### src/rtl/trig_log_pkg.sv
// Shared types and helpers for the trigger event logger.
// A record is packed as {src, timestamp}.
package trig_log_pkg;

    localparam int TRIG_CNT_W = 16;

    typedef enum logic [1:0] {
        SRC_NONE = 2'b00,
        SRC_EV   = 2'b01,
        SRC_SIG  = 2'b10,
        SRC_BOTH = 2'b11
    } src_e;

    function automatic int rec_w(input int cnt_w);
        return cnt_w + 2;
    endfunction

    // Bit 1 marks a sig rising edge and bit 0 an ev strobe.
    function automatic src_e make_src(input logic sig_edge, input logic ev);
        return src_e'({sig_edge, ev});
    endfunction

endpackage

### src/rtl/trig_log_fifo.sv
// Synchronous FIFO with first-word-fall-through read data.
// A push is accepted while full if a pop happens on the same edge.
module trig_log_fifo #(
    parameter int DEPTH = 4,
    parameter int WIDTH = 34
) (
    input  logic             clk,
    input  logic             rst,
    input  logic             push,
    input  logic [WIDTH-1:0] wdata,
    input  logic             pop,
    output logic [WIDTH-1:0] rdata,
    output logic             full,
    output logic             empty
);

    localparam int PTR_W = $clog2(DEPTH);

    // Pointers carry one extra wrap bit to tell full from empty.
    logic [PTR_W:0]   wr_ptr_q, wr_ptr_d;
    logic [PTR_W:0]   rd_ptr_q, rd_ptr_d;
    logic [WIDTH-1:0] mem_q [DEPTH];
    logic             push_en;
    logic             pop_en;

    assign empty   = (wr_ptr_q == rd_ptr_q);
    assign full    = (wr_ptr_q[PTR_W] != rd_ptr_q[PTR_W]) &&
                     (wr_ptr_q[PTR_W-1:0] == rd_ptr_q[PTR_W-1:0]);
    assign pop_en  = pop & ~empty;
    assign push_en = push & (~full | pop_en);
    assign rdata   = mem_q[rd_ptr_q[PTR_W-1:0]];

    always_comb begin
        wr_ptr_d = wr_ptr_q;
        rd_ptr_d = rd_ptr_q;
        if (push_en) wr_ptr_d = wr_ptr_q + (PTR_W+1)'(1);
        if (pop_en)  rd_ptr_d = rd_ptr_q + (PTR_W+1)'(1);
    end

    always_ff @(posedge clk) begin
        if (rst) begin
            wr_ptr_q <= '0;
            rd_ptr_q <= '0;
        end else begin
            wr_ptr_q <= wr_ptr_d;
            rd_ptr_q <= rd_ptr_d;
        end
    end

    // NOTE: storage is not reset; cleared pointers make stale entries unreachable.
    always_ff @(posedge clk) begin
        if (push_en) mem_q[wr_ptr_q[PTR_W-1:0]] <= wdata;
    end

endmodule

### src/rtl/trig_event_logger.sv
// Captures sig rising edges and ev strobes as timestamped records,
// drains them over valid/ready, and tracks trigger count, done and overflow.
module trig_event_logger
    import trig_log_pkg::*;
#(
    parameter int CNT_W  = 32,
    parameter int DEPTH  = 4,
    parameter int EXPECT = 2
) (
    input  logic                  clk,
    input  logic                  rst,
    input  logic                  sig,
    input  logic                  ev,
    output logic                  out_valid,
    input  logic                  out_ready,
    output logic [CNT_W+1:0]      out_data,
    output logic [TRIG_CNT_W-1:0] trig_cnt,
    output logic                  done,
    output logic                  overflow
);

    localparam int                  REC_W      = rec_w(CNT_W);
    localparam logic [TRIG_CNT_W-1:0] EXPECT_CNT = TRIG_CNT_W'(EXPECT);

    logic [CNT_W-1:0]      cyc_q, cyc_d;
    logic                  sig_q;
    logic [TRIG_CNT_W-1:0] trig_cnt_q, trig_cnt_d;
    logic                  done_q, done_d;
    logic                  ovf_q, ovf_d;

    logic                  sig_edge;
    logic                  trig;
    src_e                  src;
    logic                  pop;
    logic                  fifo_full;
    logic                  fifo_empty;
    logic [REC_W-1:0]      fifo_rdata;

    assign pop       = out_valid & out_ready;
    assign out_valid = ~fifo_empty;
    assign out_data  = out_valid ? fifo_rdata : '0;
    assign trig_cnt  = trig_cnt_q;
    assign done      = done_q;
    assign overflow  = ovf_q;

    // NOTE: every signal gets a default first so no path leaves it unassigned (no latch).
    always_comb begin
        sig_edge   = sig & ~sig_q;
        trig       = sig_edge | ev;
        src        = make_src(sig_edge, ev);
        cyc_d      = cyc_q + CNT_W'(1);
        trig_cnt_d = trig_cnt_q;
        if (trig && (trig_cnt_q != '1)) trig_cnt_d = trig_cnt_q + TRIG_CNT_W'(1);
        // A drop happens only when full and the head is not leaving this cycle.
        ovf_d      = ovf_q | (trig & fifo_full & ~pop);
        done_d     = done_q | (trig_cnt_d >= EXPECT_CNT);
    end

    // NOTE: state registers use non-blocking assignments so all update together.
    always_ff @(posedge clk) begin
        if (rst) begin
            cyc_q      <= '0;
            sig_q      <= 1'b0;
            trig_cnt_q <= '0;
            done_q     <= 1'b0;
            ovf_q      <= 1'b0;
        end else begin
            cyc_q      <= cyc_d;
            sig_q      <= sig;
            trig_cnt_q <= trig_cnt_d;
            done_q     <= done_d;
            ovf_q      <= ovf_d;
        end
    end

    trig_log_fifo #(
        .DEPTH (DEPTH),
        .WIDTH (REC_W)
    ) u_fifo (
        .clk   (clk),
        .rst   (rst),
        .push  (trig),
        .wdata ({src, cyc_q}),
        .pop   (pop),
        .rdata (fifo_rdata),
        .full  (fifo_full),
        .empty (fifo_empty)
    );

endmodule

### config.mk
export PLATFORM = asap7
export DESIGN_NAME = trig_event_logger
export DESIGN_NICKNAME = d
export VERILOG_FILES = /design/src/rtl/trig_log_pkg.sv /design/src/rtl/trig_log_fifo.sv /design/src/rtl/trig_event_logger.sv
export SDC_FILE = /design/constraint.sdc
export NUM_CORES = 1
export LEC_CHECK = 0
export BUFFER_PORTS_ARGS = -buffer_cell BUFx2_ASAP7_75t_R
export CORE_MARGIN = 3
export CORE_UTILIZATION = 36
export CORNER = WC
export CTS_BUF_LIST = BUFx16f_ASAP7_75t_R
export DETAILED_ROUTE_END_ITERATION = 8
export PLACE_DENSITY = 0.62
export SYNTH_ARGS = -nofsm -noshare
export SYNTH_HDL_FRONTEND = slang
export SYNTH_HIERARCHICAL = 1
export SYNTH_MINIMUM_KEEP_SIZE = 0
export SYNTH_SLANG_ARGS = --single-unit
### constraint.sdc
# times in ps, capacitances in fF
create_clock -name clk -period 1680 [get_ports clk]
set_input_delay 168 -clock clk [delete_from_list [all_inputs] [get_ports clk]]
set_output_delay 168 -clock clk [all_outputs]
set_load 0.5 [all_outputs]
# After elaboration in Yosys (flattened, before gate mapping)
# Memories as Yosys holds them, arrays and structs flattened. A register that Yosys moved wholly into a read port is not among the register bits.
# Index checks and enable logic that the tools add are counted.
# W data, S select, Z words.
# op_classes
add_sub_neg,4
n_lt_le_gt_ge,1
n_eq_ne,4
muxes,6
n_bitwise,14
reduce_logical,2
# ops
operator,n
$mux W34,1
$add A32 B1 Y32 const B,1
$add A16 B1 Y16 const B,1
$ge A16 B2 Y1 const B,1
$mux W16,1
$ne A16 B16 Y1 const B,1
$add A3 B1 Y3 const B,2
$and A1 B1 Y1,6
$mux W2,2
$not A1 Y1,4
$or A1 B1 Y1,4
$eq A3 B3 Y1,1
$eq A2 B2 Y1,1
$logic_and A1 B1 Y1,2
$mux W1,2
$ne A1 B1 Y1,1
# word_totals
regBits,57
ram_bits,136
inputBits,5
output_inout_bits,53
word_cells,39
memories,1
# memory_table
memory,words,width,read_ports,rd_clocked_by_memory_dff,write_ports,line,source
u_fifo.mem_q,4,34,1,1,1,trig_log_fifo.sv:22,logic [WIDTH-1:0] mem_q [DEPTH];

# Longest topological paths before layout
# Gate-level depths: netlist (run 1).
# depth
word_depth,8
ltp_mapped,10
mapped_depth_nobuf,8

# By module
# The synthesis (run 1) kept the hierarchy.
# modules_own_cells
mod,n_inst,cells_per_inst,area_each_um2,seq_area_each_um2
trig_log_fifo,1,830,97.599,41.990
trig_event_logger,1,319,38.404,14.872

# Worst setup path before layout (run 1)
# No wires, ideal clock.
# synth_timing
kind,reg2reg
start,register cyc_q[4]
end,register cyc_q[29]
setup_ps,29.2
arrival_ps,587.6
t_required_ps,1650.8
slack_ps,1063.2
path_stages_with_launch,8
n_path_buf,0
synth_period_minus_slack_ps,616.8
cell_sequence,DFFHQNx1 -> OR5x2 -> OR4x2 -> OR4x2 -> OR4x2 -> OR4x2 -> OAI21x1 -> AND3x2
# synth_via
elab_chain_cells,1
# synth_lines
element,line,source
"start, declared",trig_event_logger.sv:25,"logic [CNT_W-1:0] cyc_q, cyc_d;"
"start signal, assigned",trig_event_logger.sv:68,cyc_q <= cyc_d;
$add A32 B1 Y32,trig_event_logger.sv:51,cyc_d = cyc_q + CNT_W'(1);
# Every way passes these cells.
# A chain may end at the register's enable or synchronous reset.

# Worst setup path after layout (run 1)
# layout_timing
start,register u_fifo.rd_ptr_q[0]
end,memory u_fifo.mem_q[0][12]
# layout_via
elab_chain_cells,8
word_cells_on_any_way,11
classes_between,eq/ne (2); mux (2); bitwise (6); reduce/logical (1)
# layout_lines
element,line,source
"start, declared",trig_log_fifo.sv:21,"logic [PTR_W:0] rd_ptr_q, rd_ptr_d;"
"start signal, assigned",trig_log_fifo.sv:46,rd_ptr_q <= rd_ptr_d;
$eq A3 B3 Y1,trig_log_fifo.sv:26,assign empty = (wr_ptr_q == rd_ptr_q);
net fifo_empty,trig_event_logger.sv:36,logic fifo_empty;
$not A1 Y1,trig_event_logger.sv:40,assign out_valid = ~fifo_empty;
$and A1 B1 Y1,trig_event_logger.sv:39,assign pop = out_valid & out_ready;
net pop,trig_event_logger.sv:34,logic pop;
$and A1 B1 Y1,trig_log_fifo.sv:29,assign pop_en = pop & ~empty;
$or A1 B1 Y1,trig_log_fifo.sv:30,assign push_en = push & (~full | pop_en);
$and A1 B1 Y1,trig_log_fifo.sv:30,
$mux W1,trig_log_fifo.sv:52,if (push_en) mem_q[wr_ptr_q[PTR_W-1:0]] <= wdata;
$mux W1 (not written as such),trig_log_fifo.sv:52,
"end, declared",trig_log_fifo.sv:22,
# The timed path passes the listed nets, and every way through them passes these cells.

==> flow_summary.toml, run 1 <==
[timing]
worst_slack_ps = 765
fin_tns_setup_ps = 0
final_max_slew_viol_count = 0
fmax_ghz = 1.09
worst_pin_slew_ps = 268
hold_violations = 0
min_period_over_period_pct = 54.5
fin_crit_ps = 915
max_slew_margin_pct = 16.2
setup_violations = 0
grt_setup_unrepaired = "false"
fin_skew_ps = 8.03
hold-worst-slack_ps = 97.0

[flow_run]
cap_violations = 0

[place]
portBuffers = 57
place_hpwl_um = 1710
place_worst_setup_slack_ps = 755
placed_area_sq_um = 139
place.gp.congestion = 0.514
dp_cells = 1283

[critical_path]
crit_buf_inv = 2
critPathMaxStageDelay_ps = 172
crit_slowest_cell = "NAND2x2"
end_kind = "flip-flop"
path_max_fanout = 47
crit_arrival_ps = 975
cp_top_family = "simple AND/OR/NAND/NOR gates"
worstSetupPathType = "reg -> reg"
cp.required_ps = 1740
crit_path_cell_trace = "XNOR2x2 > AND3x1 > INVx2 > AND2x2 > OR4x1 > BUFx2 > NAND2x2 > OA21x2"
start_kind = "flip-flop"

[power]
p_int_mw = 0.215
pwr-share-seq_pct = 47.1
vdd_drop_max_mv = 1.07
comb_power_share_pct = 16.0
p_leak_nw = 2030
power_switching_mw = 0.0776
netSwitchingFraction_pct = 26.3
p_total_mw = 0.295
p_per_area_nw_per_um2 = 2000
power_frac_clock_pct = 36.9

[synth]
synth_cells = 1149
syn-cell-area_sq_um = 136
synth.distinct_cells = 34
synth_top_cell_by_area = "DFFHQNx1"
synthDominantCellAreaShare_pct = 41.8
synth_nets = 1154
ys_warn_count = 33
syn_area_per_cell_sq_um = 0.118
seq_area_frac_synth_pct = 41.8
netlist_top_cells_area = "DFFHQNx1 42%, AO21x1 11%, AND3x1 8.4%, INVx1 6.5%, BUFx2 3.6%"
synth-seq-cells = 195

[clocking]
clock_latency_ps = 86
hold_buffers = 0
cts_setup_buffers = 0
cts_buffers = 17
cts_root_buf = "BUFx16f"
cts_resized = 0
tritoncts = "built"
clockBufferDepth = 2
h-tree-depth = 4
path_clk_slew_ps = 20
clkSinkCount = 195

[global_routing]
grt_pass1_vias = 8254
overflow = 0
grt_usage_pct = 5.12
grt_start_max_net_pins = 79
grt_pass1_wl_um = 4290

[route]
wl_per_cell_um = 2.10
dr.first_iter.drc_count = 187
dr.pass1.iters = 4
ant_nets = 0
routed_via_density = 6.99
wl_um = 2760
drcViolationCount = 0
vias = 9189

[layout]
syn2layout_area_growth_pct = 8.64
finalNonFillerCells = 1315
fillers = 1804
drive_gt1_share_pct = 23.8
utilization_pct = 39.8
nNetsFinal = 1165
final_area_sq_um = 148
diodes = 0

[floorplan]
num_rows = 71
io_pins = 58
core_sq_um = 372
dieArea_sq_um = 647
die_y_um = 25.4
fp.dieW_um = 25.4
start_util_pct = 36.6

[run_status]
status = "completed"

[worst_hold_path]
min_path_type = "reg -> reg"
## worst reg2reg max path: cells and delay by family (launching register included)
family,cells,stage delay [ps]
xor+xnor,1,59
compound gates,1,78
flops,1,106
buf+inv,2,218
simple gates,4,430
## final cells by class
cell class / count / area (sq um) / share of cell area (%)
clock buffer: 18 / 5.77 / 3.91
clock inverter: 14 / 2.64 / 1.79
inverter: 201 / 8.84 / 5.98
multi-input combinational: 677 / 64.5 / 43.6
sequential: 195 / 56.9 / 38.5
tap: 142 / 4.14 / 2.80
timing repair buffer: 68 / 5.00 / 3.38
## power groups by stage
| stage | sequential (mW) | clock, mW | combinational [mW] |
|---|---|---|---|
| 2_1_floorplan | 0.141 | 0 | 0.0419 |
| 3_3_place_gp | 0.142 | 0 | 0.0469 |
| 3_5_place_dp | 0.142 | 0 | 0.0472 |
| 4_1_cts | 0.139 | 0.110 | 0.0475 |
| 5_1_grt | 0.139 | 0.113 | 0.0501 |
| 6_report | 0.139 | 0.109 | 0.0472 |
## kinds of logic (layout without fill, tap and decap cells)
| kind of cell | after synthesis | in the layout | synth area share [%] |
|---|---|---|---|
| and+or+nand+nor | 373 | 373 | 24.7 |
| AOI/OAI and AO/OA | 282 | 282 | 20.0 |
| buffers and inverters | 277 | 301 | 10.8 |
| DFF | 195 | 195 | 41.8 |
| xor gates and xnor gates | 22 | 22 | 2.62 |
## path summary, 6_finish.rpt
kind / from / to / slack, ps / cells after the start
max: u_fifo/rd_ptr_q[0] / u_fifo/mem_q[0][12] / 765 / 8
min: u_fifo/mem_q[0][17] / u_fifo/mem_q[0][17] / 97 / 2
max reg2reg: u_fifo/rd_ptr_q[0] / u_fifo/mem_q[0][12] / 765 / 8
min reg2reg: u_fifo/mem_q[0][17] / u_fifo/mem_q[0][17] / 97 / 2
## routing by layer
metal / routed length, um / vias to the layer above / global-route usage [%]
M7: 0 / - / 0
M6: 0 / 0 / 0
M5: 60 / 0 / 1.16
M4: 207 / 47 / 1.77
M3: 1280 / 379 / 9.88
M2: 1210 / 4986 / 12.0
M1: - / 3777 / -
## flip-flops by register name (all words and copies together) (netlist names), named ones only
signal           flops
cyc_q               32
done                 1
overflow             1
sig_q                1
trig_cnt            16
u_fifo/mem_q       136
u_fifo/rd_ptr_q      3
u_fifo/wr_ptr_q      3
## placed cells by master, fill, tap and decap left out, types with 2 or more instances in the layout
cell type and count:
AND3x1 130, OR4x1 10, BUFx16f 18, OR5x1 4, INVx6 2, OR3x1 52, AND5x1 5, DFFHQNx1 193
OR4x2 5, BUFx2 67, OAI21x1 14, AND2x2 54, INVx1 198, AOI21x1 5, NOR3x1 2, XNOR2x2 16
OA211x2 39, NAND2x2 3, CKINVDCx5p33 5, OR2x2 6, NOR2x1 51, AO21x1 178, NAND2x1 45, XOR2x2 4
OA21x2 41, XNOR2x1 2, AO32x1 2, OR2x4 2, INVx2 4, INVx3 4, AND3x2 2
## cell usage after synthesis, drive strengths merged
cell      n
AND2     54
AND3    132
AND4      1
AND5      5
AO21    178
AO22      1
AO221     1
AO32      2
AOI21     5
BUF      76
DFFHQN  195
INV     201
NAND2    48
NOR2     51
NOR3      2
OA21     41
OA211    39
OA31      1
OAI21    14
OR2       8
OR3      52
OR4      15
OR5       5
XNOR2    18
XOR2      4
(Power assumes the default switching activity.)
==> inputs of run 2 (changes only) <==
Settings changed: ABC_AREA from default to 1, PLACE_DENSITY 0.62 to 0.64.
Clock period 1680 ps to 790 ps, I/O delays scaled along.
==> run 2 against run 1 <==
Critical path depth is 2 higher. Clock skew is 0.95 ps higher. Clock power is 110% higher. Register-to-register slack worse by 620 ps. Critical path type unchanged. Highest routed layer unchanged.
==> flow_summary.toml, run 2 <==
[floorplan]
start_util_pct = 36.8
io_pins = 58
die_y_um = 27.2
core_sq_um = 439
fp.dieW_um = 27.2
dieArea_sq_um = 738
num_rows = 77

[critical_path]
cp.required_ps = 849
worstReg2RegStart = "u_fifo/wr_ptr_q[0]"
worst-r2r-cell-count = 10
start_kind = "flip-flop"
worstSetupPathType = "reg -> reg"
path_max_fanout = 28
crit_arrival_ps = 704
r2r-end = "u_fifo/mem_q[0][22]"
reg2reg_slack_ps = 145
end_kind = "flip-flop"

[power]
pwr-share-seq_pct = 47.2
netSwitchingFraction_pct = 29.5
power_switching_mw = 0.186
comb_power_share_pct = 16.6
power_frac_clock_pct = 36.2
p_int_mw = 0.442
p_per_area_nw_per_um2 = 3650
vdd_drop_max_mv = 1.62
p_leak_nw = 2060

[route]
dr.pass1.iters = 4
wl_per_cell_um = 2.08
drcViolationCount = 0
wl_um = 3080
vias = 10000
ant_nets = 0
dr.first_iter.drc_count = 171
routed_via_density = 6.79

[layout]
diodes = 0
largest_register_ffs = 136
nNetsFinal = 1318
mostFrequentLayoutCells = "208 x NAND2x1, 193 x DFFHQNx1, 176 x INVx1"
layout_commonest_cell = "NAND2x1"
drive_gt1_share_pct = 16.9
utilization_pct = 39.3
syn2layout_area_growth_pct = 6.96

[timing]
fin_tns_setup_ps = 0
min_period_over_period_pct = 81.6
final_max_slew_viol_count = 0
worst_pin_slew_ps = 309
grt_setup_unrepaired = "false"
fin_skew_ps = 8.99
fin_crit_ps = 645
fmax_ghz = 1.55
hold_violations = 0
max_slew_margin_pct = 3.34
setup_violations = 0

[global_routing]
grt_pass1_vias = 9461
grt_usage_pct = 5.09
grt_pass1_wl_um = 4880
grt_start_max_net_pins = 73
overflow = 0

[synth]
seq_area_frac_synth_pct = 35.2
synthDominantCellAreaShare_pct = 35.2
ys_warn_count = 33
yosysMostFrequentCell = "NAND2x1"
yosys_most_used_dff = "DFFHQNx1"
syn-cell-area_sq_um = 161
synth_top_cell_by_area = "DFFHQNx1"
yosys-top-cells-count = "208 x NAND2x1, 195 x DFFHQNx1, 181 x INVx1, 154 x OAI21x1, 149 x AO21x1"
synth.distinct_cells = 35
synth_cells = 1298
synthArstFlopShare_pct = 0
netlist_top_cells_area = "DFFHQNx1 35%, NAND2x1 11%, OAI21x1 11%, NAND3x1 11%, AO21x1 8.1%"
synth-seq-cells = 195
syn_area_per_cell_sq_um = 0.124
synth_nets = 1303

[place]
place.gp.congestion = 0.528
portBuffers = 57
place_hpwl_um = 1990

[flow_run]
cap_violations = 0

[clocking]
clock_latency_ps = 88
cts_root_buf = "BUFx16f"
clockBufferDepth = 2
hold_buffers = 0
cts_setup_buffers = 0
path_clk_slew_ps = 20
cts_resized = 0
tritoncts = "built"
h-tree-depth = 4
clkSinkCount = 195
cts_buffers = 17

[worst_hold_path]
hold_depth = 2
min_to = "sig_q"
min_path_type = "in -> reg"
hp-start = "sig"

[run_status]
status = "completed"
==> run 2: final cells by class <==
cell class                      count  area (sq um)
Inverter                          188          8.49
Clock inverter                     15          2.65
Timing Repair Buffer               77          6.07
Clock buffer                       17          5.45
Multi-Input combinational cell    834          88.5
Sequential cell                   195          56.9
Fill cell                        2145           266
Tap cell                          154          4.49
==> run 2: worst max path at each step <==
| stage | startpoint | end | slack (ps) | cells after the start |
|---|---|---|---|---|
| after global placement | u_fifo/wr_ptr_q[0] | u_fifo/mem_q[2][20] | 164 | 10 |
| final | u_fifo/wr_ptr_q[0] | u_fifo/mem_q[0][22] | 145 | 10 |
| after CTS | u_fifo/wr_ptr_q[0] | out_data[28] | 138 | 7 |
| after global routing | u_fifo/wr_ptr_q[0] | u_fifo/mem_q[2][18] | 116 | 10 |
| after floorplan | u_fifo/wr_ptr_q[0] | u_fifo/mem_q[1][29] | 224 | 13 |
| after detailed placement | u_fifo/wr_ptr_q[0] | u_fifo/mem_q[0][22] | 155 | 10 |
==> run 2: logic make-up after synthesis <==
group | count (synthesis) | synth area share [%]
simple gates | 484 | 32.0
compound gates | 340 | 21.8
buf+inv | 269 | 9.90
flops | 195 | 35.2
xor+xnor | 10 | 1.00
==> run 2: layer usage <==
metal,wire [um],share of wire (%),global-route usage (%),vias up
M1,-,-,-,4151
M2,1330,43,11.9,5494
M3,1470,48,9.94,354
M4,235,7.6,1.80,48
M5,49,1.6,1.05,0
M6,0,0,0,0
M7,0,0,0,-
==> run 2: power by group through the flow <==
| stage | Combinational [mW] | Clock [mW] | Sequential [mW] |
|---|---|---|---|
| after global placement | 0.106 | 0 | 0.304 |
| after CTS | 0.107 | 0.230 | 0.297 |
| final | 0.105 | 0.228 | 0.297 |
| after global routing | 0.112 | 0.238 | 0.299 |
| after floorplan | 0.0950 | 0 | 0.302 |
| after detailed placement | 0.106 | 0 | 0.305 |
==> run 2: critical path, cell delays in order (launching register included) <==
cell      delay, ps
DFFHQNx1        104
XOR2x2           75
NOR2x1           27
AND2x2           44
INVx2            16
AND2x2           40
INVx1            43
AOI21x1          88
BUFx5           114
NAND3x1          31
NAND2x1          22
==> run 2: stage by stage <==
step / std cells / hold slack, ps / cell area, sq um / power (mW) / setup slack (ps)
finish: 1480 / 33.6 / 173 / 0.630 / 145
global route: 1480 / 28.9 / 173 / 0.648 / 116
CTS: 1480 / 27.6 / 173 / 0.634 / 138
detailed placement: 1448 / 75.8 / 164 / 0.411 / 155
global placement: 1448 / 75.2 / 164 / 0.410 / 164
floorplan: 1298 / 72.9 / 161 / 0.397 / 224
==> inputs of run 3 (changes only) <==
Clock period 790 ps to 530 ps, I/O delays scaled along.
==> run 3 against run 2 <==
The flow now finishes with violations (negative setup slack). Via count rose by 1.7%. Worst setup slack got worse by 170 ps. Clock-buffer cell count rose by 3. Sequential cell count did not move. Clock power rose by 60%. Critical path type is now reg -> out.
==> flow_summary.toml, run 3 (synthesis results as in run 2) <==
[run_status]
status = "finished with violations"
violations = "negative setup slack"

[timing]
setup_violations = 18
hold-worst-slack_ps = 7.36
fin_skew_ps = 8.64
grt_setup_unrepaired = "true"
final_max_slew_viol_count = 0
fin_crit_ps = 555
worst_pin_slew_ps = 252
worst_slack_ps = -24.9
max_slew_margin_pct = 21.3
min_period_over_period_pct = 105
fmax_ghz = 1.80
hold_violations = 0
fin_tns_setup_ps = -237

[clocking]
clkSinkCount = 195
hold_buffers = 0
cts_root_buf = "BUFx16f"
cts_buffers = 17
clock_latency_ps = 86
clockBufferDepth = 2
h-tree-depth = 4
path_clk_slew_ps = 19
tritoncts = "built"

[critical_path]
crit_buf_inv = 2
critPathMaxStageDelay_ps = 116
reg2reg_slack_ps = 15
crit_arrival_ps = 502
start_kind = "flip-flop"
end_kind = "output port"
crit_path_cell_trace = "BUFx10 > AO21x1 > AO21x1 > NAND2x1 > AND2x2 > BUFx2"
cp_top_family = "flip-flops"
crit_slowest_cell = "DFFHQNx3"
cp_common_cell = "AO21x1"
worstReg2RegStart = "u_fifo/rd_ptr_q[0]"
worst-r2r-cell-count = 11
cp.required_ps = 477
path_max_fanout = 68
worstSetupPathType = "reg -> out"
r2r-end = "u_fifo/mem_q[1][18]"

[layout]
final-seq-area_sq_um = 56.9
syn2layout_area_growth_pct = 9.59
mostFrequentLayoutCells = "208 x NAND2x1, 193 x DFFHQNx1, 176 x INVx1"
layout_commonest_cell = "NAND2x1"
nNetsFinal = 1346
final_area_sq_um = 177
diodes = 0
utilization_pct = 40.3
fillers = 2141
drive_gt1_share_pct = 18.6
multi_input_area_sq_um = 88.6
largest_register_ffs = 136

[route]
wl_per_cell_um = 2.09
wl_um = 3160
drcViolationCount = 0
ant_nets = 0
dr.pass1.iters = 4
vias = 10200
routed_via_density = 6.78
dr.first_iter.drc_count = 159

[place]
portBuffers = 57
place.gp.congestion = 0.534
place_hpwl_um = 2080
placed_area_sq_um = 167

[global_routing]
grt_usage_pct = 5.21
grt_start_max_net_pins = 69
grt_pass1_wl_um = 5000
overflow = 0
grt_pass1_vias = 9611

[worst_hold_path]
hp-start = "sig"
hold_depth = 2
min_path_type = "in -> reg"
min_to = "sig_q"

[flow_run]
cap_violations = 0

[floorplan]
start_util_pct = 36.8
dieArea_sq_um = 738
num_rows = 77
io_pins = 58
die_y_um = 27.2
fp.dieW_um = 27.2
core_sq_um = 439

[power]
p_per_area_nw_per_um2 = 5500
vdd_drop_max_mv = 2.42
p_leak_nw = 2160
run 3: changes by cell type in the layout (fill, tap and decap cells not counted), moves of 3 or more:
cell / delta
BUFx2: +12
BUFx16f: +3
BUFx6f: +7
BUFx3: +3
BUFx10: +3
INVx5: -3
run 3: worst max path at each step:
stage / end / depth (start not counted) / slack [ps] / start
4_1_cts: out_data[2] / 7 / 6 / flip-flop
2_1_floorplan: u_fifo/mem_q[1][29] / 13 / 9 / u_fifo/wr_ptr_q[0]
3_3_place_gp: u_fifo/mem_q[0][32] / 11 / 7 / u_fifo/wr_ptr_q[1]
6_report: out_data[28] / 6 / -25 / flip-flop
3_5_place_dp: u_fifo/mem_q[0][32] / 11 / 1 / u_fifo/wr_ptr_q[1]
5_1_grt: out_data[33] / 6 / -40 / flip-flop
run 3: worst reg2reg max path: cells and delay by family, from the launching register on:
family	cells	stage delay [ps]
AND/OR/NAND/NOR	5	155
buffers and inverters	4	150
flip-flops	1	85
XOR/XNOR	1	68
AO/OA/AOI/OAI	1	32
run 3: through the flow:
step | power [mW] | instances | setup WS, ps
global placement | 0.617 | 1475 | 7.45
detailed placement | 0.619 | 1475 | 1.47
finish | 0.972 | 1508 | -24.9
CTS | 0.978 | 1508 | 5.75
floorplan | 0.592 | 1298 | 9.43
global route | 1.00 | 1508 | -39.6
run 3: report_power, final:
part           switching, mW  internal, mW  total [mW]  leakage (nW)
sequential            0.0262         0.415       0.442           516
combinational         0.0995        0.0650       0.166          1480
clock                  0.151         0.213       0.364           162
run 3: timing repair:
item,in CTS,in global routing
setup endpoints to repair,35,98
hold endpoints to repair,0,0
resized for setup,7,16
pin swaps,0,1
setup buffers,1,0
run 3: final cells by class:
cell class / count / share of cell area, %
multi-input combinational: 834 / 50.1
tap: 154 / 2.54
timing repair buffer: 105 / 5.39
clock inverter: 12 / 1.35
inverter: 188 / 4.81
sequential: 195 / 32.2
clock buffer: 20 / 3.63
run 3: routing by layer:
metal / wire [um] / track usage (%) / vias up / share of wire [%]
M1: - / - / 4209 / -
M2: 1370 / 12.4 / 5603 / 43
M3: 1490 / 10.1 / 363 / 47
M4: 261 / 1.95 / 45 / 8.3
M5: 31 / 0.832 / 0 / 0.98
M6: 0 / 0 / 0 / 0
M7: 0 / 0 / - / 0
